<file path="src/rtl/cache_pkg.sv">
// Shared state encoding, line geometry and address-field helpers for the cache controller.
package cache_pkg;

    typedef enum logic [2:0] {
        IDLE,
        COMPARE,
        WB_RD,
        WB_MEM,
        ALLOC_RD,
        ALLOC_WR,
        DONE
    } cache_state_t;

    localparam int unsigned WORD_W     = 2;
    localparam int unsigned LINE_WORDS = 4;
    localparam int unsigned STAT_W     = 16;

    // Address layout is {tag, index, word}; these give the low bit of each field.
    localparam int unsigned WORD_LSB   = 0;
    localparam int unsigned INDEX_LSB  = WORD_LSB + WORD_W;

    function automatic int unsigned tag_lsb(input int unsigned index_w);
        return INDEX_LSB + index_w;
    endfunction

endpackage

</file>
<file path="src/rtl/cache_word_ctr.sv">
// Word-within-line counter used for writeback and refill sequencing; exposes its next value
// so the controller can register outputs that depend on it.
module cache_word_ctr
    import cache_pkg::*;
(
    input  logic              clk,
    input  logic              rst_n,
    input  logic              clr,
    input  logic              inc,
    output logic [WORD_W-1:0] count,
    output logic [WORD_W-1:0] count_nxt,
    output logic              last
);

    always_comb begin
        count_nxt = count;
        if (clr) begin
            count_nxt = '0;
        end else if (inc) begin
            count_nxt = count + 1'b1;
        end
    end

    assign last = (count == WORD_W'(LINE_WORDS - 1));

    always_ff @(posedge clk or negedge rst_n) begin
        if (!rst_n) begin
            count <= '0;
        end else begin
            count <= count_nxt;
        end
    end

endmodule

</file>
<file path="src/rtl/cache_ctrl.sv">
// CPU-side cache controller: compare, dirty-victim writeback, line refill and retry.
// Optional hit/miss/writeback counters are enabled with `define CACHE_CTRL_STATS_EN.
module cache_ctrl
    import cache_pkg::*;
#(
    parameter  int unsigned TAG_W   = 5,
    parameter  int unsigned INDEX_W = 3,
    parameter  int unsigned DATA_W  = 16,
    localparam int unsigned ADDR_W  = TAG_W + INDEX_W + WORD_W
) (
    input  logic               clk,
    input  logic               rst_n,
    input  logic               cpu_req,
    input  logic               cpu_we,
    input  logic [ADDR_W-1:0]  cpu_addr,
    input  logic [DATA_W-1:0]  cpu_wdata,
    output logic               cpu_ack,
    output logic [DATA_W-1:0]  cpu_rdata,
    output logic [INDEX_W-1:0] set_index,
    output logic               set_enable,
    output logic               set_cmp,
    output logic               set_write,
    output logic [WORD_W-1:0]  set_word,
    output logic [TAG_W-1:0]   set_tag,
    output logic [DATA_W-1:0]  set_data_in,
    output logic               set_valid_in,
    input  logic               set_hit,
    input  logic               set_dirty,
    input  logic               set_valid,
    input  logic               set_ack,
    input  logic [TAG_W-1:0]   set_tag_out,
    input  logic [DATA_W-1:0]  set_data_out,
    output logic               mem_req,
    output logic               mem_we,
    output logic [ADDR_W-1:0]  mem_addr,
    output logic [DATA_W-1:0]  mem_wdata,
    input  logic [DATA_W-1:0]  mem_rdata,
    input  logic               mem_ack
`ifdef CACHE_CTRL_STATS_EN
    ,
    output logic [STAT_W-1:0]  stat_hits,
    output logic [STAT_W-1:0]  stat_misses,
    output logic [STAT_W-1:0]  stat_wbacks
`endif
);

    localparam int unsigned TAG_LSB = tag_lsb(INDEX_W);

    cache_state_t       state_q, state_nxt;
    logic               we_q, we_nxt;
    logic [ADDR_W-1:0]  addr_q, addr_nxt;
    logic [DATA_W-1:0]  wdata_q, wdata_nxt;
    logic [DATA_W-1:0]  buf_q, buf_nxt;
    logic [TAG_W-1:0]   vtag_q, vtag_nxt;
    logic [DATA_W-1:0]  rdata_nxt;

    logic               ctr_clr, ctr_inc, ctr_last;
    logic [WORD_W-1:0]  word_q, word_nxt;

    logic [INDEX_W-1:0] index_nxt;
    logic [TAG_W-1:0]   tag_nxt;
    logic               cpu_ack_nxt, set_enable_nxt, set_cmp_nxt, set_write_nxt, set_valid_in_nxt;
    logic [WORD_W-1:0]  set_word_nxt;
    logic [TAG_W-1:0]   set_tag_nxt;
    logic [DATA_W-1:0]  set_data_in_nxt, mem_wdata_nxt;
    logic               mem_req_nxt, mem_we_nxt;
    logic [ADDR_W-1:0]  mem_addr_nxt;

    cache_word_ctr u_word_ctr (
        .clk       (clk),
        .rst_n     (rst_n),
        .clr       (ctr_clr),
        .inc       (ctr_inc),
        .count     (word_q),
        .count_nxt (word_nxt),
        .last      (ctr_last)
    );

    always_comb begin
        state_nxt = state_q;
        we_nxt    = we_q;
        addr_nxt  = addr_q;
        wdata_nxt = wdata_q;
        buf_nxt   = buf_q;
        vtag_nxt  = vtag_q;
        rdata_nxt = cpu_rdata;
        ctr_clr   = 1'b0;
        ctr_inc   = 1'b0;
        unique case (state_q)
            IDLE: begin
                if (cpu_req) begin
                    we_nxt    = cpu_we;
                    addr_nxt  = cpu_addr;
                    wdata_nxt = cpu_wdata;
                    state_nxt = COMPARE;
                end
            end
            COMPARE: begin
                if (set_ack) begin
                    if (set_hit && set_valid) begin
                        if (!we_q) rdata_nxt = set_data_out;
                        state_nxt = DONE;
                    end else begin
                        ctr_clr   = 1'b1;
                        state_nxt = (set_valid && set_dirty) ? WB_RD : ALLOC_RD;
                    end
                end
            end
            WB_RD: begin
                if (set_ack) begin
                    buf_nxt   = set_data_out;
                    vtag_nxt  = set_tag_out;
                    state_nxt = WB_MEM;
                end
            end
            WB_MEM: begin
                if (mem_ack) begin
                    if (ctr_last) begin
                        ctr_clr   = 1'b1;
                        state_nxt = ALLOC_RD;
                    end else begin
                        ctr_inc   = 1'b1;
                        state_nxt = WB_RD;
                    end
                end
            end
            ALLOC_RD: begin
                if (mem_ack) begin
                    buf_nxt   = mem_rdata;
                    state_nxt = ALLOC_WR;
                end
            end
            ALLOC_WR: begin
                if (set_ack) begin
                    if (ctr_last) begin
                        ctr_clr   = 1'b1;
                        state_nxt = COMPARE;
                    end else begin
                        ctr_inc   = 1'b1;
                        state_nxt = ALLOC_RD;
                    end
                end
            end
            DONE:    state_nxt = IDLE;
            default: state_nxt = IDLE;
        endcase
    end

    // Outputs are registered, so they are decoded from the upcoming state and datapath values.
    always_comb begin
        index_nxt        = addr_nxt[INDEX_LSB +: INDEX_W];
        tag_nxt          = addr_nxt[TAG_LSB +: TAG_W];
        cpu_ack_nxt      = (state_nxt == DONE);
        set_enable_nxt   = (state_nxt inside {COMPARE, WB_RD, ALLOC_WR});
        set_cmp_nxt      = (state_nxt == COMPARE);
        set_write_nxt    = ((state_nxt == COMPARE) && we_nxt) || (state_nxt == ALLOC_WR);
        set_valid_in_nxt = (state_nxt == ALLOC_WR);
        set_word_nxt     = (state_nxt == COMPARE) ? addr_nxt[WORD_LSB +: WORD_W] : word_nxt;
        set_tag_nxt      = (state_nxt inside {COMPARE, ALLOC_WR}) ? tag_nxt : '0;
        set_data_in_nxt  = '0;
        if (state_nxt == COMPARE)  set_data_in_nxt = wdata_nxt;
        if (state_nxt == ALLOC_WR) set_data_in_nxt = buf_nxt;
        mem_req_nxt      = (state_nxt inside {WB_MEM, ALLOC_RD});
        mem_we_nxt       = (state_nxt == WB_MEM);
        mem_addr_nxt     = '0;
        if (state_nxt == WB_MEM)   mem_addr_nxt = {vtag_nxt, index_nxt, word_nxt};
        if (state_nxt == ALLOC_RD) mem_addr_nxt = {tag_nxt, index_nxt, word_nxt};
        mem_wdata_nxt    = (state_nxt == WB_MEM) ? buf_nxt : '0;
    end

    always_ff @(posedge clk or negedge rst_n) begin
        if (!rst_n) begin
            state_q      <= IDLE;
            we_q         <= 1'b0;
            addr_q       <= '0;
            wdata_q      <= '0;
            buf_q        <= '0;
            vtag_q       <= '0;
            cpu_ack      <= 1'b0;
            cpu_rdata    <= '0;
            set_index    <= '0;
            set_enable   <= 1'b0;
            set_cmp      <= 1'b0;
            set_write    <= 1'b0;
            set_word     <= '0;
            set_tag      <= '0;
            set_data_in  <= '0;
            set_valid_in <= 1'b0;
            mem_req      <= 1'b0;
            mem_we       <= 1'b0;
            mem_addr     <= '0;
            mem_wdata    <= '0;
        end else begin
            state_q      <= state_nxt;
            we_q         <= we_nxt;
            addr_q       <= addr_nxt;
            wdata_q      <= wdata_nxt;
            buf_q        <= buf_nxt;
            vtag_q       <= vtag_nxt;
            cpu_ack      <= cpu_ack_nxt;
            cpu_rdata    <= rdata_nxt;
            set_index    <= index_nxt;
            set_enable   <= set_enable_nxt;
            set_cmp      <= set_cmp_nxt;
            set_write    <= set_write_nxt;
            set_word     <= set_word_nxt;
            set_tag      <= set_tag_nxt;
            set_data_in  <= set_data_in_nxt;
            set_valid_in <= set_valid_in_nxt;
            mem_req      <= mem_req_nxt;
            mem_we       <= mem_we_nxt;
            mem_addr     <= mem_addr_nxt;
            mem_wdata    <= mem_wdata_nxt;
        end
    end

`ifdef CACHE_CTRL_STATS_EN
    // retry_q marks the post-refill compare so it is excluded from the statistics.
    logic retry_q;
    logic first_cmp, hit_evt, miss_evt, wb_evt;

    assign first_cmp = (state_q == COMPARE) && set_ack && !retry_q;
    assign hit_evt   = first_cmp && set_hit && set_valid;
    assign miss_evt  = first_cmp && !(set_hit && set_valid);
    assign wb_evt    = miss_evt && set_valid && set_dirty;

    always_ff @(posedge clk or negedge rst_n) begin
        if (!rst_n) begin
            retry_q     <= 1'b0;
            stat_hits   <= '0;
            stat_misses <= '0;
            stat_wbacks <= '0;
        end else begin
            if (state_q == IDLE && cpu_req) begin
                retry_q <= 1'b0;
            end else if (state_q == ALLOC_WR && set_ack && ctr_last) begin
                retry_q <= 1'b1;
            end
            if (hit_evt && stat_hits != '1)    stat_hits   <= stat_hits + 1'b1;
            if (miss_evt && stat_misses != '1) stat_misses <= stat_misses + 1'b1;
            if (wb_evt && stat_wbacks != '1)   stat_wbacks <= stat_wbacks + 1'b1;
        end
    end
`endif

endmodule
</file>
<file path="config.mk">
export PLATFORM = asap7
export DESIGN_NAME = cache_ctrl
export DESIGN_NICKNAME = d
export VERILOG_FILES = /design/src/rtl/cache_pkg.sv /design/src/rtl/cache_word_ctr.sv /design/src/rtl/cache_ctrl.sv
export SDC_FILE = /design/constraint.sdc
export NUM_CORES = 1
export LEC_CHECK = 0
export BUFFER_PORTS_ARGS = -buffer_cell BUFx2_ASAP7_75t_R
export CORE_ASPECT_RATIO = 0.5
export CORE_MARGIN = 0.5
export CORE_UTILIZATION = 55
export CORNER = BC
export DETAILED_ROUTE_END_ITERATION = 7
export MAX_ROUTING_LAYER = M5
export PLACE_DENSITY = 0.82
export SYNTH_ARGS = -nofsm -noshare
export SYNTH_HDL_FRONTEND = slang
export SYNTH_SLANG_ARGS = --single-unit
</file>
<file path="constraint.sdc">
# times in ps, capacitances in fF
create_clock -name clk -period 640 [get_ports clk]
set_clock_uncertainty 15 [all_clocks]
set_input_delay 128 -clock clk [delete_from_list [all_inputs] [get_ports clk]]
set_output_delay 128 -clock clk [all_outputs]
set_load 5 [all_outputs]
</file>
==> results.yml, run 1 <==
outcome:
  status: "finished clean"
critical_path:
  path_max_fanout: 19
  max_stage_delay_ps: 73
  start_kind: "input port"
  crit_family: "simple AND/OR/NAND/NOR gates"
  critical_path_arrival_ps: 414
  path_cells: "BUFx2 -> INVx1 -> NOR2x1 -> AOI221x1 -> NOR3x1 -> OR2x2 -> AND2x4"
  r2r_start: "state_q[0]"
  r2r-end: "set_word[0]"
  rr_worst_depth: 7
  worstPathRequired_ps: 678
  worstSetupPathType: "in -> reg"
  cp_slowest_cell: "AOI221x1"
  rrSetupSlack_ps: 280
  path_buf_inv: 2
  cp-end-kind: "flip-flop"
  worst-path-stages: 7
routing:
  dr.pass1.iters: 3
  finalWirelength_mm: 1.66
  vias: 5876
  drc_errors: 0
  detail-route-antenna-nets: 0
  viasPerCell: 6.66
  drt_iter0_drc: 215
  wl_per_cell_um: 1.88
logic_synthesis:
  avgSynthCellArea_um2: 0.151
  synth_fa_ha_area_frac: 0
  netlist_instances: 550
  synth_comb_area_leader: "compound AO/OA/AOI/OAI gates"
  synth_compound_area_frac: 0.200
  post-synth-top-count-cell: "DFFASRHQNx1"
  synth_area_leaders: "DFFASRHQNx1, OA21x2, INVx1, AO21x1, NAND2x1"
  synthTopCellsByCount: "DFFASRHQNx1, INVx1, OA21x2, AO21x1, NAND2x1"
  synth_top_area_share: 0.572
  synth_ff_type: "DFFASRHQNx1"
  synth_area_leader_cell: "DFFASRHQNx1"
  yosysWarnings: 1
  syn_area_um2: 82.8
  async_flop_share: 1.00
  yosysSeqAreaShare: 0.572
  synth.distinct_cells: 28
  synth_seq_cells: 125
  synth-simple-area-share: 0.138
  synthXorXnorAreaFrac: 0
clock_tree:
  htree_levels: 4
  clkSlewWorstSetupHoldPaths_ps: 11
  cts_setup_buffers: 0
  cts_buffers: 17
  cts_sinks: 125
  cts-hold-fix-buffers: 0
  ctsLongestPathBuffers: 2
  insertion_delay_ps: 63
  cts_resized: 0
  cts_tree: "done"
  clock-root-buffer: "BUFx4"
die:
  die_w_um: 18.4
  die_area_um2: 178
  start_util: 0.573
  io_pins: 147
  num_rows: 31
  core_area_um2: 145
  die_y_um: 9.68
power_and_ir_drop:
  p_per_area_nw_per_um2: 14400
  cellLeakagePower_uw: 0.0492
  vdd_drop_max_mv: 4.23
min_path:
  hold_start: "buf_q[6]"
  hold_depth: 1
  min_to: "buf_q[6]"
  min_path_type: "reg -> reg"
final_layout:
  drive_gt1_frac: 0.384
  area_growth_pct: 24.7
  final_core_util: 0.714
  layout.nets: 879
  diodes: 0
  fin_cells: 882
timing:
  worst_pin_slew_ps: 216
  hold_violations: 0
  setup_viol: 0
  finalCriticalPeriod_ps: 376
  slew_viol_final: 0
  maxSlewHeadroom: 0.324
  max_freq_mhz: 2660
  period_share: 0.587
  hold_ws_ps: 25.2
  fin_tns_setup_ps: 0
  rsz0062_at_grt: "no"
grt:
  grt_pass1_vias: 5442
  grt_pass1_wl_mm: 2.61
  grt_use_total: 0.156
  grt_overflow_total: 0
  grt_max_degree: 79
placement:
  dp_hpwl_mm: 1.21
  dp_cells: 850
  place_congestion: 0.615
  numPortBuffers: 146
flow_run:
  maxCapViolCount: 0
==> logic make-up after synthesis <==
kind of cell,Yosys count
AOI/OAI and AO/OA,160
buffers and inverters,139
DFF,125
other,1
and+or+nand+nor,125
==> layout make-up <==
class                      instances  area (µm²)
clock buffer                      18        3.60
tap                               62        1.81
inverter                         105        4.64
clock inverter                    14        1.50
tie                              125        5.47
timing repair buffer             148        10.8
sequential                       125        47.4
multi-input combinational        285        28.0
fill                             745        41.4
==> cells in the final DEF (no fill, tap or decap), types with 2 or more instances in the layout <==
master and instances:
BUFx2 145, DFFASRHQNx1 125, TIEHIx1 125, INVx1 103, OA21x2 80, AO21x1 42
NAND2x1 39, AND2x2 29, AO32x1 21, NOR2x1 19, BUFx10 16, OR2x2 13
INVx5 8, OR3x1 7, AO22x1 6, INVx3 6, AND2x4 6, AND3x1 5
AND4x1 4, OA211x2 4, BUFx3 3, AOI22x1 2, OR4x1 2, AOI21x1 2
==> routing by layer <==
metal,wire [µm],track usage
M7,0,-
M3,761,0.225
M6,0,-
M2,585,0.287
M4,226,0.0397
M5,89,0.0416
==> per-stage QoR <==
stage	power, µW	worst slack (ps)	cell area, µm²
3_3_place_gp	1170	220	98.2
5_1_grt	1530	265	103
6_report	1490	264	103
2_1_floorplan	1070	331	88.2
4_1_cts	1490	277	103
3_5_place_dp	1180	220	98.2
==> sequential cells by signal, summed over array words and instances (netlist names), 2 cells and up <==
register and count:
u_word_ctr.count 2, buf_q 16, mem_wdata 16, wdata_q 16
state_q 3, vtag_q 5, set_tag 5, cpu_rdata 16
set_word 2, addr_q 10, set_data_in 16, mem_addr 10
==> report_power, final <==
part           internal, µW  switching, µW  leakage [µW]
clock                   173            139       0.00443
combinational           311            371        0.0305
sequential              436           60.1        0.0142
total                   920            570        0.0492
==> how the worst max path moves through the flow <==
| stage | startpoint | to | slack, ps |
|---|---|---|---|
| finish | mem_ack | mem_addr[1] | 264 |
| global route | mem_ack | mem_addr[1] | 265 |
| CTS | mem_ack | mem_addr[0] | 277 |
| detailed placement | mem_ack | mem_addr[4] | 220 |
| global placement | mem_ack | mem_addr[0] | 220 |
| floorplan | set_ack | mem_addr[0] | 331 |
(Power assumes the default switching activity.)
==> run 2, diff against run 1 <==
==> constraint.sdc (replaced) <==
# times in ps, capacitances in fF
create_clock -name clk -period 375 [get_ports clk]
set_clock_uncertainty 15 [all_clocks]
set_input_delay 75 -clock clk [delete_from_list [all_inputs] [get_ports clk]]
set_output_delay 75 -clock clk [all_outputs]
set_load 5 [all_outputs]
==> run 2 against run 1 <==
Against the previous run: sequential share of layout area decreased by 0.31 points; worst setup slack got worse by 190 ps; combinational power grew 73%; largest cell class unchanged; sequential power up 71%; non-clock buffer count increased by 8; utilization grew 0.48 points; hold slack worse by 14 ps; first-iteration DRC count decreased by 4.2%; via count increased by 2.2%.
==> results.yml, run 2 (same netlist as run 1, synthesis figures left out) <==
timing:
  final.setup.worst_slack_ps: 76.0
  finalCriticalPeriod_ps: 299
  hold_violations: 0
  max_freq_mhz: 3340
  fin_tns_setup_ps: 0
  maxSlewHeadroom: 0.410
  slew_viol_final: 0
  worst_pin_slew_ps: 189
  hold_ws_ps: 11.0
  rsz0062_at_grt: "no"
  setup_viol: 0
  period_share: 0.797
critical_path:
  rrSetupSlack_ps: 76
  r2r_start: "state_q[1]"
  startpoint: "state_q[1]"
  critical_path_arrival_ps: 338
  worstPathRequired_ps: 414
  rr_worst_depth: 6
  worstSetupPathType: "reg -> reg"
  start_kind: "flip-flop"
  path_buf_inv: 1
  path_max_fanout: 17
  r2r-end: "set_data_in[14]"
  cp-end-kind: "flip-flop"
  crit_family: "simple AND/OR/NAND/NOR gates"
  worst-path-stages: 6
  path_cells: "INVx1 -> AND3x1 -> NOR2x1 -> OA21x2 -> AO21x1 -> AO32x1"
  max_stage_delay_ps: 61
  cp_slowest_cell: "NOR2x1"
  crit_end: "set_data_in[14]"
power_and_ir_drop:
  vdd_drop_max_mv: 7.41
  cellLeakagePower_uw: 0.0500
  p_per_area_nw_per_um2: 24600
  fin_total_pwr_uw: 2560
routing:
  maxUsedRoutingLayer: "M5"
  wirelength_m2_um: 583
  viasPerCell: 6.75
  drc_errors: 0
  drt_iter0_drc: 206
  detail-route-antenna-nets: 0
  finalWirelength_mm: 1.77
  wl_per_cell_um: 1.99
  vias: 6006
  wl_m4_um: 321
  dr.pass1.iters: 3
  m3_length_um: 785
placement:
  numPortBuffers: 146
  dp_cells: 858
  place_ws_ps: 84.5
  dp_hpwl_mm: 1.27
  place_congestion: 0.631
min_path:
  min_path_type: "in -> async"
grt:
  grt_pass1_vias: 5538
  grt_use_total: 0.164
  grt_pass1_wl_mm: 2.74
  grt_overflow_total: 0
  grt_max_degree: 64
clock_tree:
  clkSlewWorstSetupHoldPaths_ps: 12
  htree_levels: 4
  cts_setup_buffers: 0
  cts_resized: 0
  clock-root-buffer: "BUFx4"
  cts_tree: "done"
  cts_buffers: 17
  ctsLongestPathBuffers: 2
  cts_sinks: 125
  cts-hold-fix-buffers: 0
  insertion_delay_ps: 61
final_layout:
  layout_common_cells: "BUFx2, DFFASRHQNx1, TIEHIx1, INVx1, OA21x2"
  n_fill_cell: 749
  fin_cells: 890
  final_common_cell: "BUFx2"
  layout.nets: 887
  drive_gt1_frac: 0.390
  diodes: 0
  area_growth_pct: 25.5
flow_run:
  maxCapViolCount: 0
die:
  die_y_um: 9.68
  io_pins: 147
  die_w_um: 18.4
  core_area_um2: 145
  die_area_um2: 178
  num_rows: 31
  start_util: 0.573
outcome:
  status: "finished clean"
-- run 2: layer usage --
metal  vias to the layer above  global-route usage
M1                        2171                   -
M2                        3141               0.309
M3                         589               0.236
M4                         105              0.0439
M5                           0              0.0351
M6                           0                   -
M7                           -                   -
-- run 2: worst register-to-register path, delay by kind of cell (launching register included) --
family                 cells  stage delay, ps
DFF                        1              56
AOI/OAI and AO/OA          3              75
buffers and inverters      1              25
and+or+nand+nor            2             123
-- run 2: where the power goes --
part / total (µW) / leakage [µW] / switching (µW) / internal, µW
Sequential: 847 / 0.0142 / 103 / 744
Clock: 530 / 0.00443 / 225 / 306
Combinational: 1180 / 0.0314 / 643 / 535
-- run 2: area by class of cell --
type,instances,area (µm²),area share
multi-input combinational,285,28.0,0.270
clock inverter,12,1.04,0.00996
tap,62,1.81,0.0174
timing repair buffer,156,11.7,0.113
clock buffer,20,3.89,0.0374
sequential,125,47.4,0.456
tie,125,5.47,0.0526
inverter,105,4.64,0.0446
-- run 2: worst min-delay path by stage --
stage | cells past startpoint | endpoint | from
floorplan | 1 | buf_q[6] | buf_q[6]
global placement | 1 | buf_q[6] | buf_q[6]
detailed placement | 1 | buf_q[6] | buf_q[6]
CTS | 2 | vtag_q[2] | set_tag_out[2]
global route | 2 | vtag_q[2] | set_tag_out[2]
finish | 1 | mem_addr[3] | rst_n
-- run 2: through the flow --
step                      cell area, µm²  utilization
after global placement              99.0        0.685
after floorplan                     88.2            -
after detailed placement            99.0        0.685
after CTS                            104        0.719
final                                104        0.719
after global routing                 104        0.719
==> run 3, diff against run 2 <==
==> constraint.sdc (replaced) <==
# times in ps, capacitances in fF
create_clock -name clk -period 290 [get_ports clk]
set_clock_uncertainty 15 [all_clocks]
set_input_delay 58 -clock clk [delete_from_list [all_inputs] [get_ports clk]]
set_output_delay 58 -clock clk [all_outputs]
set_load 5 [all_outputs]
==> run 3 against run 2 <==
Against the previous run: highest routed layer unchanged; flip-flop and latch count did not move; cell count rose by 6.2%; global-route usage rose by 0.33 points; combinational power rose by 33%.
==> results.yml, run 3 (same netlist as run 1, synthesis figures left out) <==
clock_tree:
  ctsLongestPathBuffers: 2
  cts_setup_buffers: 0
  htree_levels: 4
  cts_buffers: 17
  cts_tree: "done"
  clock-root-buffer: "BUFx4"
  insertion_delay_ps: 62
  clkSlewWorstSetupHoldPaths_ps: 11
  cts_sinks: 125
final_layout:
  final_common_cell: "BUFx2"
  layout.nets: 942
  final_core_util: 0.751
  layout_common_cells: "BUFx2, DFFASRHQNx1, TIEHIx1, INVx1, OA21x2"
  diodes: 0
  area_growth_pct: 31.2
  drive_gt1_frac: 0.428
critical_path:
  startpoint: "state_q[1]"
  worstPathRequired_ps: 322
  critical_path_arrival_ps: 285
  r2r_start: "state_q[1]"
  start_kind: "flip-flop"
  rrSetupSlack_ps: 37
  path_max_fanout: 8
  cp-end-kind: "flip-flop"
  worstSetupPathType: "reg -> reg"
grt:
  grt_pass1_wl_mm: 2.81
  grt.m2_usage: 0.297
  grt_use_m4: 0.0395
  grt_pass1_vias: 5830
  grt_max_degree: 55
  grt_use_total: 0.167
  top_usage_layer: "M2"
  grt_overflow_total: 0
  use_m3: 0.256
die:
  die_y_um: 9.68
  core_area_um2: 145
  die_w_um: 18.4
  num_rows: 31
  start_util: 0.573
  die_area_um2: 178
  io_pins: 147
outcome:
  status: "finished clean"
routing:
  viasPerCell: 6.63
  finalWirelength_mm: 1.78
  dr.pass1.iters: 4
  drt_iter0_drc: 203
  vias: 6261
  detail-route-antenna-nets: 0
  drc_errors: 0
  wl_per_cell_um: 1.89
power_and_ir_drop:
  p_per_area_nw_per_um2: 31500
  cellLeakagePower_uw: 0.0533
  vdd_drop_max_mv: 8.87
timing:
  rsz0062_at_grt: "no"
  worst_pin_slew_ps: 142
  period_share: 0.872
  finalCriticalPeriod_ps: 253
  maxSlewHeadroom: 0.556
  setup_viol: 0
  slew_viol_final: 0
  fin_tns_setup_ps: 0
  hold_violations: 0
  max_freq_mhz: 3950
placement:
  numPortBuffers: 146
  place_congestion: 0.627
  dp_hpwl_mm: 1.22
min_path:
  min_path_type: "in -> reg"
  hold_start: "set_data_out[15]"
flow_run:
  maxCapViolCount: 0
==> run 3: path summary, 6_finish.rpt <==
path | cells past startpoint | end
max reg2reg | 6 | mem_addr[1]
min in group asynchronous | 3 | mem_addr[3]
min | 4 | cpu_rdata[15]
min reg2reg | 1 | buf_q[6]
max | 6 | mem_addr[1]
max in group asynchronous | 4 | buf_q[15]
==> run 3: area by class of cell <==
cell class | count | area [µm²]
Tie cell | 125 | 5.47
Clock inverter | 9 | 0.831
Clock buffer | 23 | 4.71
Timing Repair Buffer | 211 | 15.8
Tap cell | 62 | 1.81
Inverter | 105 | 4.64
Fill cell | 685 | 36.0
Multi-Input combinational cell | 285 | 28.0
Sequential cell | 125 | 47.4
==> run 3: power breakdown <==
group | switching [µW] | leakage [µW] | internal (µW)
Combinational | 851 | 0.0340 | 716
Sequential | 127 | 0.0142 | 961
Clock | 294 | 0.00514 | 476
Total | 1270 | 0.0533 | 2150
==> run 3: worst max-delay path: stages, from the launching register on <==
cell         delay (ps)
DFFASRHQNx1          56
INVx1                26
AND2x2               27
AOI221x1             39
NOR3x1               26
OR2x2                28
AND2x4               17
==> run 3: through the flow <==
stage               cells  worst slack [ps]  area, µm²  total power [µW]  hold slack (ps)
finish                945              37.0        109              3420             5.40
global route          945              29.7        109              3520             3.83
CTS                   943              41.6        109              3410            0.739
detailed placement    863              30.7       99.5              2630             25.2
global placement      863              32.9       99.5              2610             25.8
floorplan             674              40.5       88.2              2360             21.8
==> run 3: timing repair <==
item                                   in CTS  in global routing
hold buffers                               48                  2
gates resized for setup                     0                  0
setup endpoints to repair                   0                  0
endpoints found under the hold margin      74                  2
==> run 3: per-layer routing <==
layer / routed length, µm / up-vias
M7: 0 / -
M6: 0 / 0
M5: 80 / 0
M4: 236 / 110
M3: 868 / 505
M2: 595 / 3365
M1: - / 2281
